--- src/rtl/four_bit_mc_df_pkg.sv ---
// Shared types for the magnitude comparator: result enum, one-hot flag payload and conversion helper.
package mc_pkg;

   localparam int unsigned MC_DEFAULT_WIDTH = 4;

   typedef enum logic [1:0] {MC_LT, MC_EQ, MC_GT} mc_result_t;

   typedef struct packed {
      logic gt;
      logic eq;
      logic lt;
   } mc_flags_t;

   // Expand a compare result into its one-hot flag triple.
   function automatic mc_flags_t mc_to_flags(input mc_result_t r);
      mc_flags_t f;
      f.gt = (r == MC_GT);
      f.eq = (r == MC_EQ);
      f.lt = (r == MC_LT);
      return f;
   endfunction

endpackage

--- src/rtl/four_bit_mc_df_if.sv ---
// Operand/result bundle for four_bit_mc_df; cascade inputs exist only when MC_CASCADE_EN is defined.
interface four_bit_mc_df_if
   import mc_pkg::*;
#(
   parameter int unsigned WIDTH = MC_DEFAULT_WIDTH
);
   logic             in_valid;
   logic [WIDTH-1:0] a;
   logic [WIDTH-1:0] b;
`ifdef MC_CASCADE_EN
   logic             gt_in;
   logic             eq_in;
   logic             lt_in;
`endif
   logic             out_valid;
   logic             a_gt_b;
   logic             a_eq_b;
   logic             a_lt_b;

`ifdef MC_CASCADE_EN
   modport master (output in_valid, a, b, gt_in, eq_in, lt_in,
                   input  out_valid, a_gt_b, a_eq_b, a_lt_b);
   modport slave  (input  in_valid, a, b, gt_in, eq_in, lt_in,
                   output out_valid, a_gt_b, a_eq_b, a_lt_b);
`else
   modport master (output in_valid, a, b,
                   input  out_valid, a_gt_b, a_eq_b, a_lt_b);
   modport slave  (input  in_valid, a, b,
                   output out_valid, a_gt_b, a_eq_b, a_lt_b);
`endif

endinterface

--- src/rtl/four_bit_mc_df_core.sv ---
// Combinational unsigned comparator; with MC_CASCADE_EN, equal operands defer to the cascade inputs.
module mc_core
   import mc_pkg::*;
#(
   parameter int unsigned WIDTH = MC_DEFAULT_WIDTH
) (
   input  logic [WIDTH-1:0] i_a,
   input  logic [WIDTH-1:0] i_b,
`ifdef MC_CASCADE_EN
   input  logic             i_gt_in,
   input  logic             i_eq_in,
   input  logic             i_lt_in,
`endif
   output mc_result_t       o_result
);

   mc_result_t w_local;

   assign w_local = (i_a > i_b) ? MC_GT : ((i_a < i_b) ? MC_LT : MC_EQ);

`ifdef MC_CASCADE_EN
   mc_result_t w_casc;

   // eq_in outranks gt_in outranks lt_in; nothing asserted reads as equal.
   assign w_casc   = i_eq_in ? MC_EQ : (i_gt_in ? MC_GT : (i_lt_in ? MC_LT : MC_EQ));
   assign o_result = (w_local == MC_EQ) ? w_casc : w_local;
`else
   assign o_result = w_local;
`endif

endmodule

--- src/rtl/four_bit_mc_df.sv ---
// Registered magnitude comparator top: qualifies inputs, registers flags and valid. Optional MC_CASCADE_EN.
module four_bit_mc_df
   import mc_pkg::*;
#(
   parameter int unsigned WIDTH = MC_DEFAULT_WIDTH
) (
   input  logic             clk,
   input  logic             rst,
   four_bit_mc_df_if.slave  bus
);

   mc_result_t w_result;
   mc_flags_t  r_flags;
   logic       r_valid;

   mc_core #(.WIDTH(WIDTH)) u_core (
      .i_a      (bus.a),
      .i_b      (bus.b),
`ifdef MC_CASCADE_EN
      .i_gt_in  (bus.gt_in),
      .i_eq_in  (bus.eq_in),
      .i_lt_in  (bus.lt_in),
`endif
      .o_result (w_result)
   );

   // Flags only update on a valid input so they hold through idle cycles.
   always_ff @(posedge clk) begin
      if (rst) begin
         r_valid <= 1'b0;
         r_flags <= '0;
      end else begin
         r_valid <= bus.in_valid;
         if (bus.in_valid) begin
            r_flags <= mc_to_flags(w_result);
         end
      end
   end

   assign bus.out_valid = r_valid;
   assign bus.a_gt_b    = r_flags.gt;
   assign bus.a_eq_b    = r_flags.eq;
   assign bus.a_lt_b    = r_flags.lt;

endmodule

--- src/flat_wrapper.sv ---
// flat-port wrapper written by rule: the top's interface ports become plain ports
module four_bit_mc_df_flat import mc_pkg::*;
#(
   parameter int unsigned WIDTH = MC_DEFAULT_WIDTH
)
  (clk, rst, bus_in_valid, bus_a, bus_b, bus_out_valid, bus_a_gt_b, bus_a_eq_b, bus_a_lt_b);
  four_bit_mc_df_if #(.WIDTH(WIDTH)) bus_i ();
  input  logic clk;
  input  logic rst;
  input wire logic [$bits(bus_i.in_valid)-1:0] bus_in_valid;
  input wire logic [$bits(bus_i.a)-1:0] bus_a;
  input wire logic [$bits(bus_i.b)-1:0] bus_b;
  output wire logic [$bits(bus_i.out_valid)-1:0] bus_out_valid;
  output wire logic [$bits(bus_i.a_gt_b)-1:0] bus_a_gt_b;
  output wire logic [$bits(bus_i.a_eq_b)-1:0] bus_a_eq_b;
  output wire logic [$bits(bus_i.a_lt_b)-1:0] bus_a_lt_b;
  assign bus_i.in_valid = bus_in_valid;
  assign bus_i.a = bus_a;
  assign bus_i.b = bus_b;
  assign bus_out_valid = bus_i.out_valid;
  assign bus_a_gt_b = bus_i.a_gt_b;
  assign bus_a_eq_b = bus_i.a_eq_b;
  assign bus_a_lt_b = bus_i.a_lt_b;
  four_bit_mc_df #(.WIDTH(WIDTH)) u_core (.clk(clk), .rst(rst), .bus(bus_i));
endmodule
--- config.mk ---
export PLATFORM = ihp-sg13g2
export DESIGN_NAME = four_bit_mc_df_flat
export DESIGN_NICKNAME = d
export VERILOG_FILES = /design/src/rtl/four_bit_mc_df_pkg.sv /design/src/rtl/four_bit_mc_df_if.sv /design/src/rtl/four_bit_mc_df_core.sv /design/src/rtl/four_bit_mc_df.sv /design/src/flat_wrapper.sv
export SDC_FILE = /design/constraint.sdc
export NUM_CORES = 1
export LEC_CHECK = 0
export ABC_AREA = 1
export BUFFER_PORTS_ARGS = -buffer_cell sg13g2_buf_4
export CAP_MARGIN = 15
export CORE_AREA = 22 22 85 88
export DETAILED_ROUTE_END_ITERATION = 7
export DIE_AREA = 0 0 107 110
export PLACE_DENSITY_LB_ADDON = 0.3
export SYNTH_ARGS = -nofsm -noshare
export SYNTH_HDL_FRONTEND = slang
export SYNTH_HIERARCHICAL = 1
export SYNTH_SLANG_ARGS = --single-unit
--- constraint.sdc ---
create_clock -name clk -period 1.65 [get_ports clk]
set_input_delay 0.33 -clock clk [delete_from_list [all_inputs] [get_ports clk]]
set_output_delay 0.33 -clock clk [all_outputs]
set_load 0.05 [all_outputs]
# Word level (Yosys, flattened, before mapping)
# Index checks and enable logic that the tools add are counted.
[totals]
regBits = 4
out_inout_bits = 4
[classes]
n_lt_le_gt_ge = 2
eq_ne = 2
muxes = 2
n_reduce_logical = 1
[ops]
columns = ["cell", "n"]
rows = [
  ["$gt A4 B4 Y1", 1],
  ["$lt A4 B4 Y1", 1],
  ["$eq A2 B1 Y1 const B", 1],
  ["$eq A2 B2 Y1 const B", 1],
  ["$logic_not A2 Y1", 1],
  ["$mux W2", 1],
  ["$mux W1", 1],
]

# Longest topological paths before layout
# Gate-level depths: netlist (run 1).
[logic_depth]
ltp_word = 4
ltp_mapped = 10
mapped_depth_nobuf = 10

# Hierarchy
# The synthesis (run 1) kept the hierarchy.
[modules_own_cells]
columns = ["module", "instances", "cells_each", "area_per_inst_um2", "seq_area_each_um2"]
rows = [
  ["four_bit_mc_df", 1, 19, 330.2, 196.0],
  ["mc_core", 1, 26, 261.3, 0.0],
]

# Worst setup path after synthesis (run 1)
# OpenSTA, ideal clock, no wires.
[synth_path]
path_type = "input to register"
from = "input port bus_a[0]"
to = "register u_core.r_flags (netlist bit u_core/bus.a_eq_b)"
setup_ns = 0.123
arrival_ns = 0.785
slack_ns = 0.742
path_stages = 9
cell_sequence = "inv_2 -> nor2_1 -> nor2_2 -> nand2_2 -> nor2_2 -> a21oi_2 -> inv_1 -> nand3_1 -> a21oi_1"
[synth_between]
elab_chain_len = 4
[synth_lines]
columns = ["item", "line", "rtl"]
rows = [
  ["from (decl)", "flat_wrapper.sv:11", "input wire logic [$bits(bus_i.a)-1:0] bus_a;"],
  ["$lt A4 B4 Y1", "four_bit_mc_df_core.sv:19", "assign w_local = (i_a > i_b) ? MC_GT : ((i_a < i_b) ? MC_LT : MC_EQ);"],
  ["$mux W1", "four_bit_mc_df_core.sv:19", ""],
  ["$mux W2 *", "four_bit_mc_df_core.sv:19", ""],
  ["net u_core.w_result[0]", "four_bit_mc_df.sv:12", "mc_result_t w_result;"],
  ["$eq A2 B1 Y1 *", "four_bit_mc_df_pkg.sv:18", "f.eq = (r == MC_EQ);"],
  ["to (signal assigned)", "four_bit_mc_df.sv:35", "r_flags <= mc_to_flags(w_result);"],
  ["to (decl)", "four_bit_mc_df.sv:13", "mc_flags_t r_flags;"],
]
# Mark *: on every way through the listed nets, which the timed path passes. The rest lies on a longest branch.
# A chain may end at the register's enable or synchronous reset.

# Worst setup path after layout (run 1)
[layout_path]
from = "input port bus_a[2]"
to = "register u_core.r_flags (netlist bit u_core/bus.a_eq_b)"
# Same word-level chain as after synthesis.

==> results.json, run 1 <==
{
  "path_cells": "buf_4 > xnor2_1 > nand2_1 > nor2_2 > a21oi_2 > inv_1 > nand3_1 > a21oi_1",
  "grt_pass1_wl_um": 1920,
  "diodes": 0,
  "ys.flop_type": "dfrbpq_1",
  "vias": 286,
  "synthTopCellsByArea": "dfrbpq_1, nand2_2, nor2_2",
  "ys_seq_area_share_pct": 33.1,
  "outcome": "finished, final reports clean",
  "drt_iter0_drc": 7,
  "fin_crit_ps": 904,
  "drv_fanout": 0,
  "synth_area_um2": 591,
  "synth_top_area_share_pct": 33.1,
  "setup_viol_count_final": 0,
  "cts_setup_buffers": 0,
  "die_h_um": 110,
  "period_share_pct": 54.8,
  "dpl_cell_area_um2": 816,
  "dr.pass1.iters": 2,
  "max-clock-path-buffers": 2,
  "drt-vias-per-instance": 4.40,
  "placed_cells": 62,
  "clkSlewWorstSetupHoldPaths_ps": 30,
  "final_cell_area_um2": 844,
  "drv_slew": 0,
  "cp_slowest_stage_delay_ps": 110,
  "cellPowerDensity_nw_per_um2": 315,
  "ys_ff_latch": 4,
  "worst_pin_slew_ps": 98.8,
  "ir_drop_mv": 0.641,
  "start_util_pct": 14.6,
  "io_buffers": 14,
  "antenna_found_initial": 0,
  "cts_resized": 0,
  "p_leak_nw": 203,
  "setup_tns_ps": 0,
  "syn_to_final_growth_pct": 42.6,
  "syn_inst": 45,
  "ios": 15,
  "fp.coreArea_um2": 4040,
  "stdcell_count": 65,
  "wire_per_inst_um": 17.6,
  "insertion_delay_ps": 130,
  "yosysWarnings": 5,
  "rsz0062_at_grt": "false",
  "cts_tree": "built",
  "nFillCells": 301,
  "cts_hold_buf": 0,
  "critPathKind": "in2reg",
  "slowest_stage": "nor2_2",
  "worst-path-max-fanout": 4,
  "wl_um": 1140,
  "synth_top_area_cell": "dfrbpq_1",
  "dpl.hpwl_um": 1010,
  "drc": 0,
  "grt-ovfl-total": 0,
  "grt_max_degree": 6,
  "yosys-top-cells-count": "nand2_1, nand2_2, nor2_2",
  "n_tap_cell": 0,
  "fmax_mhz": 1110,
  "cp_num_buf_inv": 2,
  "num_rows": 17,
  "crit_required_ps": 1670,
  "final_antenna_net_count": 0,
  "cp_top_family": "simple AND/OR/NAND/NOR gates",
  "numClockSinks": 4,
  "root_buffer": "buf_2",
  "h-tree-depth": 1,
  "skew_ps": 0,
  "startpoint_type": "input port",
  "finalHoldViolCount": 0,
  "drv_cap": 0,
  "critPathCaptureType": "flip-flop",
  "cts_buffers": 3,
  "fin_nets": 78,
  "crit_arrival_ps": 920,
  "die_area_um2": 11800,
  "grt_pass1_vias": 343,
  "slew_headroom_pct": 96.1,
  "drive_above_1_share_pct": 52.3,
  "grt.total_usage_pct": 1.56,
  "postSynthAreaPerCell_um2": 13.1,
  "synth.distinct_cells": 17,
  "place_congestion": 0.489,
  "hold_path_class": "reg2reg",
  "die_w_um": 107
}
[per-stage QoR]
step                setup WS (ps)  hold WS, ps  util, %  total power, mW
global route                  686          325     20.9            0.279
finish                        746          303     20.9            0.265
CTS                           738          305     20.9            0.268
floorplan                     742          383        -            0.180
global placement              599          295     20.2            0.207
detailed placement            598          295     20.2            0.208
[worst paths after layout]
kind | slack (ps) | end | from | depth (start not counted)
min | 300 | u_core/bus.a_eq_b | u_core/bus.a_eq_b | 2
max reg2reg | 1220 | u_core/bus.a_gt_b | u_core/bus.a_gt_b | 2
max | 750 | u_core/bus.a_eq_b | bus_a[2] | 8
min reg2reg | 300 | u_core/bus.a_eq_b | u_core/bus.a_eq_b | 2
[layout by cell type (no fill, tap or decap)]
master | synthesis | routed
buf_4 | 0 | 14
nand2_1 | 5 | 5
nor2_2 | 5 | 5
nand2_2 | 5 | 5
inv_1 | 4 | 4
dfrbpq_1 | 4 | 4
tiehi | 1 | 4
buf_2 | 0 | 3
a21oi_1 | 3 | 3
nor2_1 | 3 | 3
nand3_1 | 2 | 2
inv_4 | 2 | 2
a21oi_2 | 2 | 2
xnor2_1 | 2 | 2
inv_2 | 2 | 2
xor2_1 | 2 | 2
nor2b_2 | 1 | 1
nor2b_1 | 1 | 1
o21ai_1 | 1 | 1
[worst reg2reg max path, delay by kind of cell, from the launching register on]
family | cells | stage delay (ps)
compound gates | 1 | 70
flops | 1 | 190
simple gates | 1 | 60
[logic make-up (layout without fill, tap and decap cells)]
group	Yosys count	after routing	share of synthesized area, %
buffers and inverters	8	25	9.82
AO/OA/AOI/OAI	6	6	11.0
flip-flops	4	4	33.1
other	1	4	1.23
AND/OR/NAND/NOR	22	22	35.0
XOR/XNOR	4	4	9.82
[power by group]
group	switching, mW	internal, mW
registers	0.00177	0.138
clock network	0.0235	0.0354
logic	0.0352	0.0315
total	0.0605	0.205
[cell type report]
| cell class | instances | area, um^2 | area share [%] |
|---|---|---|---|
| timing repair buffer | 14 | 203 | 24.1 |
| sequential | 4 | 196 | 23.2 |
| clock buffer | 3 | 27.2 | 3.23 |
| multi-input combinational | 32 | 330 | 39.1 |
| inverter | 8 | 58.1 | 6.88 |
| tie | 4 | 29.0 | 3.44 |
[registers in the layout, summed over array words and instances, names as in the netlist]
name,flops
u_core/bus.a_gt_b,1
u_core/bus.a_eq_b,1
u_core/bus.a_lt_b,1
u_core/bus.out_valid,1
[routing by layer]
metal / vias to the layer above / track usage, % / wire length, um
Metal5: - / 0 / 0
Metal4: 0 / 0 / 0
Metal3: 0 / 2.74 / 587
Metal2: 112 / 3.59 / 556
Metal1: 174 / - / -
(Power assumes the default switching activity.)
==> inputs of run 2 (changes only) <==
clock period = 0.8 ns   (was 1.65 ns; I/O delays follow)
==> run 2 against run 1 <==
Final cell count is 1.5% higher. Combinational power is 110% higher. Die area stayed put. First-iteration DRC count is 14% lower. Utilization is 0.22 points higher. Clock power is 110% higher. Critical path type unchanged. Critical endpoint unchanged. Largest cell class unchanged. Largest power group unchanged.
==> results.json, run 2 (same netlist as run 1, synthesis figures left out) <==
{
  "ff2ff_path_depth": 2,
  "worst_pin_slew_ps": 103,
  "drt-vias-per-instance": 4.30,
  "drv_cap": 0,
  "place_congestion": 0.489,
  "cellPowerDensity_nw_per_um2": 646,
  "worstHoldStart": "rst",
  "rsz0062_at_grt": "false",
  "worstReg2RegEnd": "u_core/bus.a_eq_b",
  "final_common_cell": "buf_4",
  "cellInternalPower_mw": 0.423,
  "cts_hold_buf": 0,
  "mostFrequentLayoutCells": "buf_4, nand2_1, nor2_2, nand2_2",
  "drv_fanout": 0,
  "io_buffers": 14,
  "reg2reg_slack_ps": 360,
  "fin_nets": 79,
  "hold_path_class": "in2reg",
  "diodes": 0,
  "grt_max_degree": 6,
  "dr.pass1.iters": 2,
  "drv_slew": 0,
  "clkSlewWorstSetupHoldPaths_ps": 30,
  "dp_slack_ps": -57.9,
  "n_tap_cell": 0,
  "crit_required_ps": 820,
  "final_antenna_net_count": 0,
  "crit_arrival_ps": 730,
  "num_rows": 17,
  "vias": 284,
  "die_area_um2": 11800,
  "cts_setup_buffers": 0,
  "critPathKind": "in2reg",
  "grt_pass1_vias": 315,
  "p_leak_nw": 202,
  "slew_headroom_pct": 95.9,
  "grt.total_usage_pct": 1.46,
  "start_util_pct": 14.6,
  "grt-ovfl-total": 0,
  "antenna_found_initial": 0,
  "wire_per_inst_um": 17.2,
  "die_h_um": 110,
  "combPwrFrac_pct": 25.2,
  "drt_iter0_drc": 6,
  "outcome": "finished, final reports clean",
  "numClockSinks": 4,
  "die_w_um": 107,
  "finalHoldViolCount": 0,
  "h-tree-depth": 1,
  "grt_pass1_wl_um": 1760,
  "final_cell_area_um2": 853,
  "hold_depth": 2,
  "period_share_pct": 89.4,
  "dpl.hpwl_um": 1010,
  "worst-path-max-fanout": 3,
  "switchingPower_mw": 0.128,
  "max-clock-path-buffers": 2,
  "fmax_mhz": 1400,
  "syn_to_final_growth_pct": 44.2,
  "dpl_cell_area_um2": 826,
  "skew_ps": 0,
  "insertion_delay_ps": 140,
  "setup_viol_count_final": 0,
  "cts_buffers": 3,
  "ir_drop_mv": 1.79,
  "drc": 0,
  "wl_um": 1130,
  "clock_power_share_pct": 22.6,
  "fin_crit_ps": 715,
  "drive_above_1_share_pct": 53.0,
  "critPathCaptureType": "flip-flop",
  "timing.rr.start": "u_core/bus.a_eq_b",
  "root_buffer": "buf_2",
  "timing.final.ws_setup_ps": 84.5,
  "switching_share_pct": 23.1,
  "fp.coreArea_um2": 4040,
  "cts_tree": "built",
  "seq_power_share_pct": 52.2,
  "startpoint_type": "input port",
  "cts_resized": 0,
  "ios": 15,
  "whs_endpoint": "u_core/bus.a_gt_b"
}
## run 2: area by class of cell
type | count | area, um^2
flip-flops and latches | 4 | 196
fillers | 305 | 3190
tie cells | 4 | 29.0
multi-input cells | 32 | 330
clock buffers | 3 | 27.2
inverters | 8 | 58.1
repair buffers | 15 | 212
## run 2: critical path: stages
cell,delay (ps)
buf_4,70
xnor2_1,90
nand2_1,80
nor2_2,80
buf_2,90
nand3_1,90
a21oi_1,70
## run 2: through the flow
step | util (%) | cells | TNS, ps | total power [mW] | hold WS, ps
after floorplan | - | 48 | 0 | 0.370 | 213
after global placement | 20.4 | 63 | -144 | 0.429 | 292
after detailed placement | 20.4 | 63 | -141 | 0.431 | 293
after CTS | 21.1 | 66 | 0 | 0.558 | 155
after global routing | 21.1 | 66 | 0 | 0.579 | 152
final | 21.1 | 66 | 0 | 0.551 | 156
## run 2: routing by layer
metal	vias to the layer above	wire length, um	track usage, %
Metal1	176	-	-
Metal2	108	560	3.43
Metal3	0	572	2.48
Metal4	0	0	0
Metal5	-	0	0
## run 2: power by group through the flow
stage	clock (mW)	sequential, mW	combinational [mW]
3_3_place_gp	0	0.290	0.139
6_report	0.125	0.288	0.139
3_5_place_dp	0	0.290	0.140
4_1_cts	0.130	0.288	0.140
2_1_floorplan	0	0.308	0.0623
5_1_grt	0.139	0.289	0.151
## run 2: worst max path at each step
stage	slack, ps	cells after the start	to	from
6_report	80	7	u_core/bus.a_eq_b	bus_a[2]
5_1_grt	50	10	u_core/bus.a_eq_b	bus_a[1]
4_1_cts	90	7	u_core/bus.a_eq_b	bus_a[2]
3_5_place_dp	-60	7	u_core/bus.a_eq_b	bus_a[2]
3_3_place_gp	-50	7	u_core/bus.a_gt_b	bus_b[3]
2_1_floorplan	60	9	u_core/bus.a_eq_b	bus_a[0]
==> inputs of run 3 (changes only) <==
ABC_AREA = default   (was 1)
SETUP_SLACK_MARGIN = 0.1   (was default)
==> run 3 against run 2 <==
Via count decreased by 14%. Final cell count shrank 20%. Sequential cell count unchanged. Sequential power about the same. First-iteration DRC count is 50% lower. Hold slack better by 5.0 ps. Critical path depth stayed put. Area after synthesis down 23%. Clock power about the same. Die area unchanged. Clock-buffer cell count unchanged.
==> results.json, run 3 <==
{
  "outcome": "finished, final reports clean",
  "cts_tree": "built",
  "io_buffers": 14,
  "n_tap_cell": 0,
  "max-clock-path-buffers": 2,
  "grt_max_degree": 8,
  "grt.total_usage_pct": 1.49,
  "ys_seq_area_share_pct": 43.2,
  "timing.rr.start": "u_core/bus.a_lt_b",
  "setup_tns_ps": 0,
  "startpoint_type": "input port",
  "postSynthAreaPerCell_um2": 14.6,
  "grt_pass1_vias": 295,
  "drv_slew": 0,
  "drt_iter0_drc": 3,
  "fin_crit_ps": 746,
  "cts_setup_buffers": 0,
  "finalPower_mw": 0.534,
  "stdcell_count": 53,
  "ir_drop_mv": 0.994,
  "multi_input_area_um2": 270,
  "mostFrequentLayoutCells": "buf_4, nand2b_1, dfrbpq_1, tiehi",
  "dp_slack_ps": -107,
  "yosys-top-cells-count": "dfrbpq_1, nand2b_1, nor2b_1",
  "drc": 0,
  "die_area_um2": 11800,
  "crit_required_ps": 820,
  "synth_area_um2": 454,
  "whs_endpoint": "u_core/bus.a_gt_b",
  "drive_above_1_share_pct": 43.4,
  "syn_to_final_growth_pct": 72.4,
  "syn_inst": 31,
  "grt_pass1_wl_um": 1760,
  "root_buffer": "buf_2",
  "die_h_um": 110,
  "diodes": 0,
  "insertion_delay_ps": 140,
  "worst-path-max-fanout": 3,
  "nFillCells": 299,
  "hold_depth": 2,
  "slew_headroom_pct": 93.1,
  "period_share_pct": 93.3,
  "antenna_found_initial": 0,
  "crit_arrival_ps": 760,
  "critPathCaptureType": "flip-flop",
  "placed_cells": 50,
  "critPathKind": "in2reg",
  "cellPowerDensity_nw_per_um2": 683,
  "ios": 15,
  "clkSlewWorstSetupHoldPaths_ps": 30,
  "timing.final.ws_setup_ps": 53.8,
  "final_common_cell": "buf_4",
  "ys.flop_type": "dfrbpq_1",
  "synth_top_area_share_pct": 43.2,
  "wire_per_inst_um": 20.8,
  "worstHoldStart": "rst",
  "final_antenna_net_count": 0,
  "ff2ff_path_depth": 3,
  "yosysWarnings": 5,
  "hold_path_class": "in2reg",
  "synth_top_area_cell": "dfrbpq_1",
  "p_leak_nw": 207,
  "die_w_um": 107,
  "place_congestion": 0.488,
  "num_rows": 17,
  "h-tree-depth": 1,
  "start_util_pct": 11.2,
  "regArea_um2": 196,
  "finalHoldViolCount": 0,
  "fmax_mhz": 1340,
  "final_cell_area_um2": 782,
  "numClockSinks": 4,
  "dpl_cell_area_um2": 711,
  "skew_ps": 0,
  "vias": 245,
  "dpl.hpwl_um": 920,
  "reg2reg_slack_ps": 300,
  "dr.pass1.iters": 2,
  "fp.coreArea_um2": 4040,
  "drv_cap": 0,
  "drt-vias-per-instance": 4.62,
  "grt-ovfl-total": 0,
  "drv_fanout": 0,
  "setup_viol_count_final": 0,
  "rsz0062_at_grt": "true",
  "cts_buffers": 3,
  "fin_nets": 66,
  "wl_um": 1100,
  "worstReg2RegEnd": "u_core/bus.a_lt_b",
  "worst_pin_slew_ps": 172,
  "ys_ff_latch": 4,
  "synth.distinct_cells": 15,
  "synthTopCellsByArea": "dfrbpq_1, nand2b_1, nor2b_1"
}
==> run 3: cell types whose count changed in the layout (fill, tap and decap cells not counted), sizes merged, moves of 2 or more <==
| cell | before | now |
|---|---|---|
| nand2 | 10 | 2 |
| inv | 8 | 2 |
| nor2 | 8 | 2 |
| nand2b | 0 | 4 |
| a21oi | 5 | 3 |
| nand3 | 2 | 0 |
| nand3b | 0 | 2 |
| nor2b | 2 | 4 |
| nor3 | 0 | 2 |
| xor2 | 2 | 0 |
==> run 3: layer usage <==
| metal | routed length (um) | track usage [%] | up-vias |
|---|---|---|---|
| Metal1 | - | - | 148 |
| Metal4 | 0 | 0 | 0 |
| Metal2 | 539 | 3.47 | 97 |
| Metal5 | 0 | 0 | - |
| Metal3 | 564 | 2.58 | 0 |
==> run 3: worst max-delay path, cell delays in order <==
cell and delay [ps]:
buf_16 60, nand2b_1 90, o21ai_1 50, a221oi_1 100, nor3_2 130, nand3b_1 110, a21oi_1 80
==> run 3: logic make-up (layout without fill, tap and decap cells) <==
| logic type | count (synthesis) | count (layout) | share of synthesized area, % |
|---|---|---|---|
| and+or+nand+nor | 17 | 17 | 35.2 |
| AOI/OAI and AO/OA | 5 | 5 | 11.2 |
| DFF | 4 | 4 | 43.2 |
| xor gates and xnor gates | 2 | 2 | 6.40 |
| buffers and inverters | 2 | 21 | 2.40 |
| other | 1 | 4 | 1.60 |
==> run 3: final cells by class <==
| cell class | count | share of cell area, % |
|---|---|---|
| clock buffers | 3 | 3.48 |
| repair buffers | 16 | 31.8 |
| inverters | 2 | 1.39 |
| tie cells | 4 | 3.71 |
| flip-flops and latches | 4 | 25.1 |
| multi-input cells | 24 | 34.6 |
==> run 3: where the power goes <==
group          internal [mW]  switching [mW]  total, mW
combinational         0.0676          0.0547      0.122
clock                 0.0731          0.0530      0.126
sequential             0.283         0.00296      0.286
total                  0.424           0.111      0.534
==> run 3: stage by stage <==
step                hold slack (ps)  util, %
floorplan                       213        -
CTS                             157     19.3
detailed placement              297     17.6
global placement                289     17.6
global route                    157     19.4
finish                          161     19.4
==> run 3: worst max-delay path by stage <==
| stage | start | end |
|---|---|---|
| 4_1_cts | bus_b[1] | u_core/bus.a_gt_b |
| 2_1_floorplan | bus_b[1] | u_core/bus.a_eq_b |
| 6_report | bus_b[1] | u_core/bus.a_gt_b |
| 5_1_grt | bus_b[1] | u_core/bus.a_gt_b |
| 3_5_place_dp | bus_b[1] | u_core/bus.a_eq_b |
| 3_3_place_gp | bus_b[1] | u_core/bus.a_eq_b |
==> run 3: what timing repair did <==
item,in CTS,in global routing
gates resized for setup,4,1
endpoints found under the setup margin,3,3
pin swaps,2,0
hold buffers,0,0
